===== src/rtl/reg_arbiter_if.sv =====
// Bundle of request, grant and shared-register write signals between N_REQ
// requesters and the arbiter that owns the register.
interface reg_arbiter_if #(
  parameter int N_REQ = 4,
  parameter int n     = 6
);
  logic [N_REQ-1:0]   req;
  logic [N_REQ*n-1:0] data_req;
  logic [N_REQ-1:0]   gnt;
  logic [N_REQ-1:0]   ack;
  logic [n-1:0]       reg_data;
  logic               reg_ce;
  logic [2:0]         owner;
  logic [7:0]         wr_count;

  modport master (
    output req, data_req,
    input  gnt, ack, reg_data, reg_ce, owner, wr_count
  );

  modport slave (
    input  req, data_req,
    output gnt, ack, reg_data, reg_ce, owner, wr_count
  );
endinterface


===== src/rtl/reg_arbiter.sv =====
// Round-robin arbiter serialising N_REQ requesters onto one n-bit register:
// each win runs GRANT -> WRITE (single REG_CE pulse) -> RELEASE until REQ drops.
module reg_arbiter #(
  parameter int N_REQ = 4,
  parameter int n     = 6
) (
  input  logic         clk_i,
  input  logic         rst_i,
  reg_arbiter_if.slave bus
);

  typedef enum logic [1:0] {IDLE, GRANT, WRITE, RELEASE} state_t;

  state_t           state_q, state_d;
  logic [N_REQ-1:0] gnt_q, gnt_d;
  logic [2:0]       ownerIdx_q, ownerIdx_d;
  logic [2:0]       ptr_q, ptr_d;
  logic [2:0]       lastOwner_q, lastOwner_d;
  logic [n-1:0]     hold_q, hold_d;
  logic [7:0]       wrCount_q, wrCount_d;

  logic                 winValid;
  logic [2:0]           winIdx;
  logic [n-1:0]         winData;
  logic [2*N_REQ-1:0]   reqDouble;
  logic [N_REQ-1:0]     reqRot;
  logic [2:0]           winOff;
  logic [3:0]           winSum;
  logic                 ownerReq;
  logic [2:0]           ptrNext;
  logic                 regCe;
  logic [N_REQ-1:0]     ackVec;

  // Rotate REQ so bit 0 is the pointer's requester, then take the lowest set bit.
  always_comb begin
    reqDouble = {bus.req, bus.req} >> ptr_q;
    reqRot    = reqDouble[N_REQ-1:0];
    winValid  = |reqRot;
    winOff    = '0;
    for (int k = N_REQ - 1; k >= 0; k--) begin
      if (reqRot[k]) winOff = 3'(k);
    end
    winSum = {1'b0, ptr_q} + {1'b0, winOff};
    if (winSum >= 4'(N_REQ)) winSum = winSum - 4'(N_REQ);
    winIdx  = winSum[2:0];
    winData = '0;
    for (int k = 0; k < N_REQ; k++) begin
      if (3'(k) == winIdx) winData = bus.data_req[k*n +: n];
    end
  end

  assign ownerReq = |(bus.req & gnt_q);
  assign ptrNext  = (ownerIdx_q == 3'(N_REQ - 1)) ? 3'd0 : ownerIdx_q + 3'd1;

  always_ff @(posedge clk_i or posedge rst_i) begin
    if (rst_i) state_q <= IDLE;
    else       state_q <= state_d;
  end

  always_comb begin
    state_d = state_q;
    case (state_q)
      IDLE:    if (winValid) state_d = GRANT;
      GRANT:   state_d = WRITE;
      WRITE:   state_d = RELEASE;
      RELEASE: if (!ownerReq) state_d = IDLE;
      default: state_d = IDLE;
    endcase
  end

  always_comb begin
    gnt_d       = gnt_q;
    ownerIdx_d  = ownerIdx_q;
    ptr_d       = ptr_q;
    lastOwner_d = lastOwner_q;
    hold_d      = hold_q;
    wrCount_d   = wrCount_q;
    regCe       = 1'b0;
    ackVec      = '0;
    case (state_q)
      IDLE: begin
        if (winValid) begin
          gnt_d      = N_REQ'(1) << winIdx;
          ownerIdx_d = winIdx;
          hold_d     = winData;
        end
      end
      WRITE: begin
        regCe       = 1'b1;
        ackVec      = gnt_q;
        lastOwner_d = ownerIdx_q;
        wrCount_d   = wrCount_q + 8'd1;
        ptr_d       = ptrNext;
      end
      RELEASE: begin
        if (!ownerReq) gnt_d = '0;
      end
      default: ;
    endcase
  end

  always_ff @(posedge clk_i or posedge rst_i) begin
    if (rst_i) begin
      gnt_q       <= '0;
      ownerIdx_q  <= '0;
      ptr_q       <= '0;
      lastOwner_q <= '0;
      hold_q      <= '0;
      wrCount_q   <= '0;
    end else begin
      gnt_q       <= gnt_d;
      ownerIdx_q  <= ownerIdx_d;
      ptr_q       <= ptr_d;
      lastOwner_q <= lastOwner_d;
      hold_q      <= hold_d;
      wrCount_q   <= wrCount_d;
    end
  end

  assign bus.gnt      = gnt_q;
  assign bus.ack      = ackVec;
  assign bus.reg_ce   = regCe;
  assign bus.reg_data = hold_q;
  assign bus.owner    = lastOwner_q;
  assign bus.wr_count = wrCount_q;

endmodule


===== src/flat_wrapper.sv =====
// flat-port wrapper written by rule: the top's interface ports become plain ports
module reg_arbiter_flat 
#(
  parameter int N_REQ = 4,
  parameter int n     = 6
)
  (clk_i, rst_i, bus_req, bus_data_req, bus_gnt, bus_ack, bus_reg_data, bus_reg_ce, bus_owner, bus_wr_count);
  reg_arbiter_if #(.N_REQ(N_REQ), .n(n)) bus_i ();
  input  logic clk_i;
  input  logic rst_i;
  input wire logic [$bits(bus_i.req)-1:0] bus_req;
  input wire logic [$bits(bus_i.data_req)-1:0] bus_data_req;
  output wire logic [$bits(bus_i.gnt)-1:0] bus_gnt;
  output wire logic [$bits(bus_i.ack)-1:0] bus_ack;
  output wire logic [$bits(bus_i.reg_data)-1:0] bus_reg_data;
  output wire logic [$bits(bus_i.reg_ce)-1:0] bus_reg_ce;
  output wire logic [$bits(bus_i.owner)-1:0] bus_owner;
  output wire logic [$bits(bus_i.wr_count)-1:0] bus_wr_count;
  assign bus_i.req = bus_req;
  assign bus_i.data_req = bus_data_req;
  assign bus_gnt = bus_i.gnt;
  assign bus_ack = bus_i.ack;
  assign bus_reg_data = bus_i.reg_data;
  assign bus_reg_ce = bus_i.reg_ce;
  assign bus_owner = bus_i.owner;
  assign bus_wr_count = bus_i.wr_count;
  reg_arbiter #(.N_REQ(N_REQ), .n(n)) u_core (.clk_i(clk_i), .rst_i(rst_i), .bus(bus_i));
endmodule

===== config.mk =====
export PLATFORM = ihp-sg13g2
export DESIGN_NAME = reg_arbiter_flat
export DESIGN_NICKNAME = d
export VERILOG_FILES = /design/src/rtl/reg_arbiter_if.sv /design/src/rtl/reg_arbiter.sv /design/src/flat_wrapper.sv
export SDC_FILE = /design/constraint.sdc
export NUM_CORES = 1
export LEC_CHECK = 0
export BUFFER_PORTS_ARGS = -buffer_cell sg13g2_buf_4
export CAP_MARGIN = 20
export CORE_MARGIN = 35
export CORE_UTILIZATION = 45
export DETAILED_ROUTE_END_ITERATION = 6
export GPL_TIMING_DRIVEN = 0
export HOLD_SLACK_MARGIN = 0.06
export MAX_ROUTING_LAYER = Metal4
export PLACE_DENSITY = 0.78
export SETUP_SLACK_MARGIN = 0.02
export SLEW_MARGIN = 25
export SYNTH_ARGS = -nofsm -noshare
export SYNTH_HDL_FRONTEND = slang
export SYNTH_SLANG_ARGS = --single-unit

===== constraint.sdc =====
create_clock -name clk_i -period 1.3 [get_ports clk_i]
set_input_delay 0.065 -clock clk_i [delete_from_list [all_inputs] [get_ports clk_i]]
set_output_delay 0.065 -clock clk_i [all_outputs]
set_load 0.05 [all_outputs]

After elaboration in Yosys (flattened, before gate mapping) --
Index checks and enable logic that the tools add are counted.
Operators by class: $add $sub $neg 4, magnitude comparators 1, equality and inequality tests 9, shift-type cells 2, muxes and demuxes 18, bitwise gates (word level) 1, reduce and logical (&&, ||, !) cells 8
Operators by type and width (number):
- 6-bit 2-to-1 mux | 4
- 2-bit 2-to-1 mux | 6
- 4-bit 2-to-1 mux | 3
- 8-bit by 1-bit adder with 8-bit output, second input constant | 1
- 2-bit case mux with 4 select lines | 1
- 4-bit case mux with 2 select lines | 1
- 4-bit OR reduction | 2
- 8-bit by 3-bit right shift with 4-bit output | 1
- 2-bit by 3-bit equality test with 1-bit output, first input constant | 2
- 3-bit 2-to-1 mux | 2
- 3-bit by 2-bit adder with 4-bit output | 1
- 4-bit bitwise AND | 1
- 2-bit equality test, second input constant | 2
- 4-bit by 3-bit >= comparator with 1-bit output, second input constant | 1
- 2-bit AND reduction | 2
- 1-bit by 3-bit left shift with 4-bit output, first input constant | 1
- 3-bit by 1-bit adder with 3-bit output, second input constant | 1
- 1-bit by 3-bit equality test with 1-bit output, first input constant | 1
- 3-bit by 2-bit equality test with 1-bit output, second input constant | 1
- 3-bit logical NOT | 1
- 3-bit AND reduction | 1
- 3-bit subtractor, second input constant | 1
- 2-bit by 1-bit equality test with 1-bit output, second input constant | 1
- 2-bit logical NOT | 1
- 4 further kinds | 4
Word-level totals: bits in registers 29, output and inout port bits 26

Logic depth before layout (Yosys ltp) --
Gate-level depths: netlist of run 1.
depth after elaboration 13, mapped depth 8, gate-level depth less buffers 6

Worst setup path after synthesis of run 1 --
OpenSTA, ideal clock, no wires.
path type reg-to-reg, start point register u_core.wrCount_q[1] (netlist: u_core.bus.wr_count[1]), end point register u_core.wrCount_q[7] (netlist: u_core.bus.wr_count[7]), setup time 0.129 ns, data arrival time 0.915 ns, path slack 0.256 ns, stages on the path, launching flop included 5, path buffers 0, clock period less this slack 1.044 ns, cells stage by stage dfrbpq_1 -> and4_1 -> and2_2 -> nand4_1 -> xnor2_1
On the way: word-level cells in the longest chain between the ends 1
Ends and longest elaborated chain:
- start, declared | line reg_arbiter.sv:20 | logic [7:0] wrCount_q, wrCount_d;
- start signal, assigned | line reg_arbiter.sv:116 | wrCount_q <= wrCount_d;
- 8-bit by 1-bit adder with 8-bit output | line reg_arbiter.sv:92 | wrCount_d = wrCount_q + 8'd1;
No other way between the ends. A chain may end at the register's enable or synchronous reset.

Worst setup path after layout of run 1 --
start point register u_core.state_q[1], end point output port bus_ack[2]
On the way: word-level cells in the longest chain between the ends 2
Ends and longest elaborated chain:
- start, declared | line reg_arbiter.sv:14 | state_t state_q, state_d;
- start signal, assigned | line reg_arbiter.sv:57 | else state_q <= state_d;
- 2-bit equality test | line reg_arbiter.sv:80 | case (state_q)
- 4-bit 2-to-1 mux | line reg_arbiter.sv:80
- end, declared | line flat_wrapper.sv:14 | output wire logic [$bits(bus_i.ack)-1:0] bus_ack;
No other way between the ends.

==> reports/qor.yml, run 1 <==
synth.yosys.seq_area_share: 0.449
grt_first_pass_wirelength_um: 10800
clock_buffers_created_by_tritoncts: 5
cts_tree: "done"
reg2regPathDepth: 9
grt_setup_unrepaired: "false"
first_pass_iters: 4
die_width_um: 149
area_of_combinational_cells_with_multiple_inputs_um2: 1340
clock-sinks: 26
antenna_violations_before_repair: 0
antenna_left: 0
slew-limit-headroom: 0.899
synth.cell_area_um2: 2840
wl_per_cell_um: 29.1
die_area_um2: 22300
hold-path-cell-count: 3
synthesis.area_per_instance_um2: 15.8
arrival_ps: 1110
setup_violations: 0
layout-drive-gt1-share: 0.311
number_of_warnings_issued_by_yosys: 1
portBuffers: 53
drt_drc_violations_left: 0
cts.reportedPaths.clkPinSlew_ps: 60
antennaDiodeCount: 0
grt_max_degree: 9
timing.final.hold_violations: 0
worst_setup_path_start_kind: "flip-flop"
tot_gr_track_use: 0.0617
cts_htree_levels: 2
power.ir.vdd_worst_v: 0.00691
start_util: 0.474
grt_remaining_overflow: 0
synth_nets: 210
num_io_pins: 56
fmaxAchievable_mhz: 853
finalNetCount: 287
period_minus_slack_ps: 1170
highest_layer: "Metal4"
fillCellCount: 322
dominant_cells_by_area_after_synthesis: "sg13g2_dfrbpq_1, sg13g2_a22oi_1, sg13g2_o21ai_1"
fanout_violations: 0
power_per_cell_area_nw_per_um2: 1030
metal4_length_um: 123
period_share: 0.902
max_cap_violations: 0
whs_ps: 75.7
critical_path_depth: 6
placement_rows: 20
holdCritStartpoint: "bus_data_req[11]"
holdCritPathClass: "input port to flip-flop"
core_area_um2: 5990
tap_cells: 0
max_buffers_root_to_sink: 2
synthToLayoutAreaGrowth_pct: 36.5
setup_skew_ps: 10.6
ff_latch_area_um2: 1270
dp_hpwl_um: 6240
worst_slew_pin_slew_ps: 253
metal2_routed_wirelength_after_detailed_routing_um: 3800
die-height_um: 149
synth_cells: 180
synthDistinctLibCells: 30
finalWeightedCongestion: 0.695
route.vias.total: 1542
reg2reg_from: "u_core.ptr_q[0]"
placed_area_um2: 3690
crit_path_start: "u_core.state_q[1]"
worst_skew_pair.late_latency_ps: 200
run_status: "finished clean"
grt_pass1_vias: 1570
routed-wl-metal3_um: 3550
maximum_net_fanout_on_the_critical_path: 8
cp_num_buf_inv: 4
drt-vias-per-instance: 6.00
cts.root.buffer_cell: "sg13g2_buf_4"
crit_path_max_incr_delay_ps: 220
initial_drc_count: 122
netlist.top_cell.by_area: "sg13g2_dfrbpq_1"
final_area_um2: 3870
crit_top_cell: "sg13g2_buf_4"
final-max-slew-violation-count: 0
critical-path-top-delay-family: "buffers and inverters"
worstPathRequired_ps: 1240
crit_chain: "inv_2, nor2_2, buf_1, buf_4, and2_1, buf_4"
synth-seq-cells: 26
drt-total-wl_um: 7470
synth.top_cell.area_share: 0.449
p_leak_nw: 159
timing_worst_setup_path_type: "flip-flop to output port"
critical_path.slowest_cell: "sg13g2_dfrbpq_1"
timing.critical_path.to_type: "output port"
registers in the layout, indices dropped and copies added (netlist names):
| signal | cells |
|---|---|
| u_core.bus.gnt | 4 |
| u_core.bus.wr_count | 8 |
| u_core.bus.reg_data | 6 |
| u_core.ownerIdx_q | 2 |
| u_core.bus.owner | 2 |
| u_core.state_q | 2 |
| u_core.ptr_q | 2 |
metrics by stage:
stage,power [mW],setup WS (ps),TNS [ps],cells,utilization
final,4.00,128,0,257,0.646
after global routing,4.20,33.7,0,257,0.646
after CTS,3.99,26.1,0,255,0.639
after detailed placement,3.64,-181,-1030,245,0.617
after global placement,3.56,68.7,0,233,0.602
after floorplan,2.95,256,0,180,-
per-layer routing:
layer,GRT usage,up-vias
Metal4,0,0
Metal2,0.103,696
Metal5,-,-
Metal1,-,817
Metal3,0.0778,29
layout by cell type (no fill, tap or decap), drive strengths merged:
cell type	n
a21oi	14
mux2	3
a221oi	7
nor4	1
tielo	1
and4	1
nand2	13
or2	2
o21ai	17
xor2	4
a22oi	16
nand3	3
xnor2	5
and3	1
and2	6
dfrbpq	26
nand2b	4
nand4	3
nor2	11
nor3	3
buf	84
inv	17
dlygate4sd3	1
a21o	8
nor2b	6
logic make-up (layout without fill, tap and decap cells):
family | count (synthesis) | in the layout | share of synthesized area
xor gates and xnor gates | 9 | 9 | 0.0461
AOI/OAI and AO/OA | 62 | 62 | 0.232
muxes | 3 | 3 | 0.0192
other | 1 | 1 | 0.00256
DFF | 26 | 26 | 0.449
and+or+nand+nor | 54 | 54 | 0.170
buffers and inverters | 25 | 102 | 0.0806
layout make-up:
type | count | share of cell area
inverters | 15 | 0.0239
multi-input cells | 128 | 0.346
repair buffers | 70 | 0.241
clock inverters | 2 | 0.00281
plain buffers | 10 | 0.0366
clock buffers | 5 | 0.0188
flip-flops and latches | 26 | 0.329
tie cells | 1 | 0.00188
report_power, final:
part           internal (mW)  switching [mW]
Combinational          0.811            1.12
Clock                  0.147           0.169
Sequential              1.56           0.189
timing repair:
action / 4_1_cts / 5_1_grt
setup buffers: 2 / 2
cloned: 0 / 0
endpoints found under the hold margin: 1 / 0
hold buffers: 1 / 0
pin swaps: 1 / 4
resized for setup: 2 / 7
setup endpoints to repair: 9 / 9
worst min-delay path: stages:
cell            delay, ps
sg13g2_buf_4           60
sg13g2_a22oi_1         70
sg13g2_a22oi_1         50
synthesized netlist by cell type, drive strengths merged:
master  count
inv        15
o21ai      17
nor2b       6
nand2b      4
mux2        3
buf        10
a21o        8
nand4       3
a22oi      16
nor2       11
dfrbpq     26
a21oi      14
xnor2       5
nand2      13
and4        1
nor4        1
nand3       3
and2        6
and3        1
tielo       1
or2         2
xor2        4
a221oi      7
nor3        3
worst paths after layout:
kind                                           to  slack, ps
hold / removal             u_core.bus.reg_data[5]         80
hold reg to reg            u_core.bus.wr_count[7]        290
max in group asynchronous  u_core.bus.wr_count[1]        800
min in group asynchronous         u_core.ptr_q[1]        220
setup / recovery                       bus_ack[2]        130
setup reg to reg           u_core.bus.reg_data[1]        130
No activity file was read; power rests on OpenSTA's default activity.
==> run 2, diff against run 1 <==
==> constraint.sdc (replaced) <==
create_clock -name clk_i -period 1.36 [get_ports clk_i]
set_input_delay 0.068 -clock clk_i [delete_from_list [all_inputs] [get_ports clk_i]]
set_output_delay 0.068 -clock clk_i [all_outputs]
set_load 0.05 [all_outputs]
==> reports/qor.yml, run 2 (synthesized netlist as in run 1, its figures left out) <==
final_cell_mix: "sg13g2_buf_4, sg13g2_dfrbpq_1, sg13g2_o21ai_1"
layout-drive-gt1-share: 0.312  # +0.000969
route.vias.total: 1535  # -0.45%
die_area_um2: 22300  # unchanged
drt_drc_violations_left: 0  # unchanged
cts_tree: "done"
run_status: "finished clean"
worst_setup_path_start_kind: "flip-flop"
core_area_um2: 5990  # unchanged
grt_first_pass_wirelength_um: 10800  # -0.40%
final-max-slew-violation-count: 0  # unchanged
tap_cells: 0  # unchanged
worst_slew_pin_slew_ps: 251  # -2.75 ps
p_leak_nw: 161  # +1.7%
post-route-worst-setup-slack_ps: 121  # -6.75 ps
clock_buffers_created_by_tritoncts: 5  # unchanged
synthToLayoutAreaGrowth_pct: 34.5
reg2regPathDepth: 7  # -2
timing_worst_setup_path_type: "flip-flop to flip-flop"
period_minus_slack_ps: 1240
clock-sinks: 26  # unchanged
antenna_violations_before_repair: 0  # unchanged
cts_htree_levels: 2  # unchanged
setup_skew_ps: 9.48  # -1.09 ps
cts.root.buffer_cell: "sg13g2_buf_4"
finalNetCount: 283  # -1.4%
finalWeightedCongestion: 0.695  # unchanged
use_metal3: 0.0774  # -0.000477
max_buffers_root_to_sink: 2  # unchanged
dp_hpwl_um: 6240  # unchanged
grt_use_metal4: 0  # unchanged
worstPathRequired_ps: 1430  # +190 ps
fmaxAchievable_mhz: 807
grtUsagemetal2: 0.103  # +0.000201
grt_max_degree: 9  # unchanged
grt_pass1_vias: 1557  # -0.83%
timing.critical_path.to_type: "flip-flop"
first_pass_iters: 4  # unchanged
hold-path-cell-count: 3  # unchanged
period_share: 0.911
power.ir.vdd_worst_v: 0.00688  # -0.35%
initial_drc_count: 98  # -20%
wl_per_cell_um: 29.3  # +0.78%
grt_remaining_overflow: 0  # unchanged
holdCritPathClass: "input port to flip-flop"
ff_latch_area_um2: 1270  # unchanged
fanout_violations: 0  # unchanged
placement_rows: 20  # unchanged
drt-vias-per-instance: 6.07  # +1.1%
num_io_pins: 56  # unchanged
gr-max-usage-layer: "Metal2"
area_of_combinational_cells_with_multiple_inputs_um2: 1340  # -0.14%
finalSetupTns_ps: 0  # unchanged
die-height_um: 149  # unchanged
tot_gr_track_use: 0.0616  # -0.000123
arrival_ps: 1310  # +200 ps
maximum_net_fanout_on_the_critical_path: 8  # unchanged
fillCellCount: 326  # +1.2%
max_cap_violations: 0  # unchanged
grt_setup_unrepaired: "true"
ctsHoldBuffers: 0  # -1
start_util: 0.474  # unchanged
die_width_um: 149  # unchanged
portBuffers: 53  # unchanged
antennaDiodeCount: 0  # unchanged
worst_skew_pair.late_latency_ps: 200  # about the same
timing.final.hold_violations: 0  # unchanged
cts.reportedPaths.clkPinSlew_ps: 50  # about the same
layout_commonest_cell: "sg13g2_buf_4"
layout.core_utilization: 0.637  # -0.00939
setup_violations: 0  # unchanged
power_per_cell_area_nw_per_um2: 991  # -4.0%
slew-limit-headroom: 0.900  # +0.00110
largest_reg_flops: 8  # unchanged
pre_cts_ws_ps: -121  # +60.0 ps
antenna_left: 0  # unchanged
drt-total-wl_um: 7410  # -0.79%
-- run 2: cell count changes in the layout (fill, tap and decap cells not counted), sizes merged --
cell | previous run | this run
buf | 84 | 81
dlygate4sd3 | 1 | 0
-- run 2: worst paths after layout --
check / startpoint / end / slack, ps
hold reg to reg: u_core.bus.wr_count[7] / u_core.bus.wr_count[7] / 290
setup / recovery: u_core.state_q[0] / u_core.bus.reg_data[2] / 120
setup reg to reg: u_core.state_q[0] / u_core.bus.reg_data[2] / 120
max in group asynchronous: rst_i / u_core.bus.wr_count[1] / 850
hold / removal: bus_data_req[23] / u_core.bus.reg_data[5] / 70
min in group asynchronous: rst_i / u_core.ptr_q[1] / 220
-- run 2: routing by layer --
metal / part of all wire / wire length, um
Metal2: 0.50 / 3690
Metal3: 0.48 / 3580
Metal4: 0.020 / 146
Metal5: 0 / 0
-- run 2: what timing repair did --
| item | in CTS | in global routing |
|---|---|---|
| pin swaps | 1 | 4 |
| endpoints found under the setup margin | 7 | 9 |
| setup buffers | 1 | 0 |
| gates resized for setup | 0 | 5 |
-- run 2: cell type report --
| class | instances | share of cell area |
|---|---|---|
| timing repair buffer | 66 | 0.232 |
| inverter | 15 | 0.0233 |
| buffer | 10 | 0.0371 |
| clock inverter | 2 | 0.00285 |
| tie | 1 | 0.00190 |
| sequential | 26 | 0.334 |
| clock buffer | 5 | 0.0190 |
| multi-input combinational | 128 | 0.350 |
-- run 2: through the flow --
step                std cells  cell area [um^2]  power, mW  hold WS, ps
global placement          233              3610       3.40          271
global route              253              3810       3.97         65.7
detailed placement        245              3690       3.48          276
CTS                       253              3800       3.80         62.9
floorplan                 180              2840       2.82          200
finish                    253              3810       3.78         66.0
-- run 2: critical path: stages (launching register included) --
cell and delay [ps]:
sg13g2_dfrbpq_1 220, sg13g2_nor2_1 140, sg13g2_nand2b_2 130, sg13g2_buf_2 120, sg13g2_buf_1 170, sg13g2_a21o_1 150
sg13g2_a221oi_1 100, sg13g2_a22oi_1 90
-- run 2: report_power, final --
group / internal [mW] / switching, mW / total, mW
registers: 1.49 / 0.181 / 1.68
clock network: 0.140 / 0.160 / 0.300
logic: 0.747 / 1.06 / 1.80
total: 2.38 / 1.40 / 3.78
==> run 3, diff against run 2 <==
--- a/config.mk
+++ b/config.mk
@@ -8,12 +8,12 @@
 export BUFFER_PORTS_ARGS = -buffer_cell sg13g2_buf_4
 export CAP_MARGIN = 20
 export CORE_MARGIN = 35
-export CORE_UTILIZATION = 45
+export CORE_UTILIZATION = 55
 export DETAILED_ROUTE_END_ITERATION = 6
 export GPL_TIMING_DRIVEN = 0
 export HOLD_SLACK_MARGIN = 0.06
 export MAX_ROUTING_LAYER = Metal4
-export PLACE_DENSITY = 0.78
+export PLACE_DENSITY = 0.92
 export SETUP_SLACK_MARGIN = 0.02
 export SLEW_MARGIN = 25
 export SYNTH_ARGS = -nofsm -noshare
==> reports/qor.yml, run 3 (synthesized netlist as in run 1, its figures left out) <==
die-height_um: 142  # -5.1%
grt_setup_unrepaired: "true"
core_area_um2: 4870  # -19%
cts_htree_levels: 2  # unchanged
intPower_mw: 2.38  # about the same
drt-vias-per-instance: 6.03  # -0.66%
ctsHoldBuffers: 0  # unchanged
portBuffers: 53  # unchanged
max_buffers_root_to_sink: 2  # unchanged
timing_worst_setup_path_type: "flip-flop to flip-flop"
power.ir.vdd_worst_v: 0.00485  # -30%
route.vias.total: 1543  # +0.52%
p_leak_nw: 95.0  # -41%
arrival_ps: 1310  # about the same
worst_setup_path_start_kind: "flip-flop"
worst_slew_pin_slew_ps: 228  # -22.3 ps
power_switching_share: 0.371  # +0.00154
cts.root.buffer_cell: "sg13g2_buf_4"
antenna_left: 0  # unchanged
drt_drc_violations_left: 0  # unchanged
finalWeightedCongestion: 0.704  # +1.3%
max_cap_violations: 0  # unchanged
whs_ps: 73.4  # +7.39 ps
grt_first_pass_wirelength_um: 11000  # +2.1%
fanout_violations: 0  # unchanged
die_area_um2: 20100  # -9.9%
critical_path.slowest_cell: "sg13g2_dfrbpq_1"
crit_chain: "buf_8, buf_2, nor2b_1, o21ai_1, o21ai_1, or2_1, buf_2, a221oi_1, a22oi_1"
clock-sinks: 26  # unchanged
number_of_cells_in_the_design_after_placement: 246  # +0.41%
slew-limit-headroom: 0.909  # +0.00890
maximum_net_fanout_on_the_critical_path: 8  # unchanged
placement_rows: 18  # -10%
holdCritPathClass: "input port to flip-flop"
grt_pass1_vias: 1568  # +0.71%
run_status: "finished clean"
timing.final.hold_violations: 0  # unchanged
period_minus_slack_ps: 1240  # +0.629 ps
tot_gr_track_use: 0.0691  # +0.00746
setup_violations: 0  # unchanged
start_util: 0.583  # +0.109
initial_drc_count: 126  # +29%
wl_per_cell_um: 29.2  # -0.41%
layout_commonest_cell: "sg13g2_buf_4"
num_io_pins: 56  # unchanged
drt-total-wl_um: 7470  # +0.77%
seq_power_share: 0.440  # -0.003
antennaDiodeCount: 0  # unchanged
setup_skew_ps: 4.39  # -5.09 ps
largest_reg_flops: 8  # unchanged
first_pass_iters: 4  # unchanged
crit_path_max_incr_delay_ps: 200  # -20 ps
total_switching_power_mw: 1.41  # +0.65%
grt_max_degree: 9  # unchanged
cts.reportedPaths.clkPinSlew_ps: 50  # about the same
synthToLayoutAreaGrowth_pct: 34.6  # about the same
cts_tree: "done"
worst_skew_pair.late_latency_ps: 200  # about the same
grt_remaining_overflow: 0  # unchanged
fmaxAchievable_mhz: 807  # about the same
power.share.clock: 0.080  # about the same
worstPathRequired_ps: 1430  # about the same
antenna_violations_before_repair: 0  # unchanged
layout-drive-gt1-share: 0.305  # -0.00757
clock_buffers_created_by_tritoncts: 5  # unchanged
metal2_routed_wirelength_after_detailed_routing_um: 4070  # +10%
power_per_cell_area_nw_per_um2: 993  # +0.14%
period_share: 0.912  # about the same
p_comb_frac: 0.480  # +0.003
tap_cells: 0  # unchanged
final_cell_mix: "sg13g2_buf_4, sg13g2_dfrbpq_1, sg13g2_o21ai_1"
routed-wl-metal3_um: 3110  # -13%
finalNetCount: 286  # +1.1%
final-max-slew-violation-count: 0  # unchanged
dp_hpwl_um: 6200  # -0.57%
timing.critical_path.to_type: "flip-flop"
metal4_length_um: 297  # +100%
die_width_um: 142  # -5.1%
stdcell_count: 256  # +1.2%
-- run 3: metal layers --
metal,share of wire,track usage,vias up
Metal1,-,-,805
Metal5,0,-,-
Metal2,0.54,0.133,686
Metal3,0.42,0.0731,52
Metal4,0.040,0,0
-- run 3: worst paths after layout --
kind                                        start                endpoint  slack (ps)  depth (start not counted)
setup / recovery                  u_core.ptr_q[1]  u_core.bus.reg_data[4]         120                          9
hold / removal                   bus_data_req[23]  u_core.bus.reg_data[5]          70                          3
setup reg to reg                  u_core.ptr_q[1]  u_core.bus.reg_data[4]         120                          9
hold reg to reg            u_core.bus.wr_count[3]  u_core.bus.wr_count[3]         290                          1
max in group asynchronous                   rst_i       u_core.state_q[0]         630                          5
min in group asynchronous                   rst_i  u_core.bus.reg_data[2]         270                          3
-- run 3: power by group through the flow --
stage	clock (mW)	sequential (mW)	combinational, mW
6_report	0.303	1.67	1.82
3_5_place_dp	0	1.69	1.79
2_1_floorplan	0	2.02	0.795
3_3_place_gp	0	1.68	1.73
4_1_cts	0.310	1.67	1.81
5_1_grt	0.334	1.70	1.96
-- run 3: final cells by class --
class	instances	area, um^2
buffer	10	142
timing repair buffer	69	894
inverter	15	90.7
clock buffer	5	72.6
fill	217	1050
sequential	26	1270
tie	1	7.26
multi-input combinational	128	1330
clock inverter	2	10.9
-- run 3: timing repair --
item | 4_1_cts | 5_1_grt
pin swaps | 1 | 2
endpoints found under the setup margin | 7 | 11
setup buffers | 2 | 1
gates resized for setup | 0 | 4
hold endpoints to repair | 0 | 0
-- run 3: critical path, delay by kind of cell (launching register included) --
family | cells | cell delay, ps
flip-flops | 1 | 200
AO/OA/AOI/OAI | 4 | 460
buffers and inverters | 3 | 290
AND/OR/NAND/NOR | 2 | 170
-- run 3: stage by stage --
stage | util | power (mW) | setup slack (ps) | instance area [um^2] | setup TNS [ps]
6_report | 0.784 | 3.79 | 120 | 3820 | 0
5_1_grt | 0.784 | 3.99 | 16.4 | 3820 | 0
3_5_place_dp | 0.760 | 3.48 | -93.5 | 3700 | -413
3_3_place_gp | 0.741 | 3.40 | 161 | 3610 | 0
2_1_floorplan | - | 2.82 | 316 | 2840 | 0
4_1_cts | 0.781 | 3.79 | 29.8 | 3800 | 0
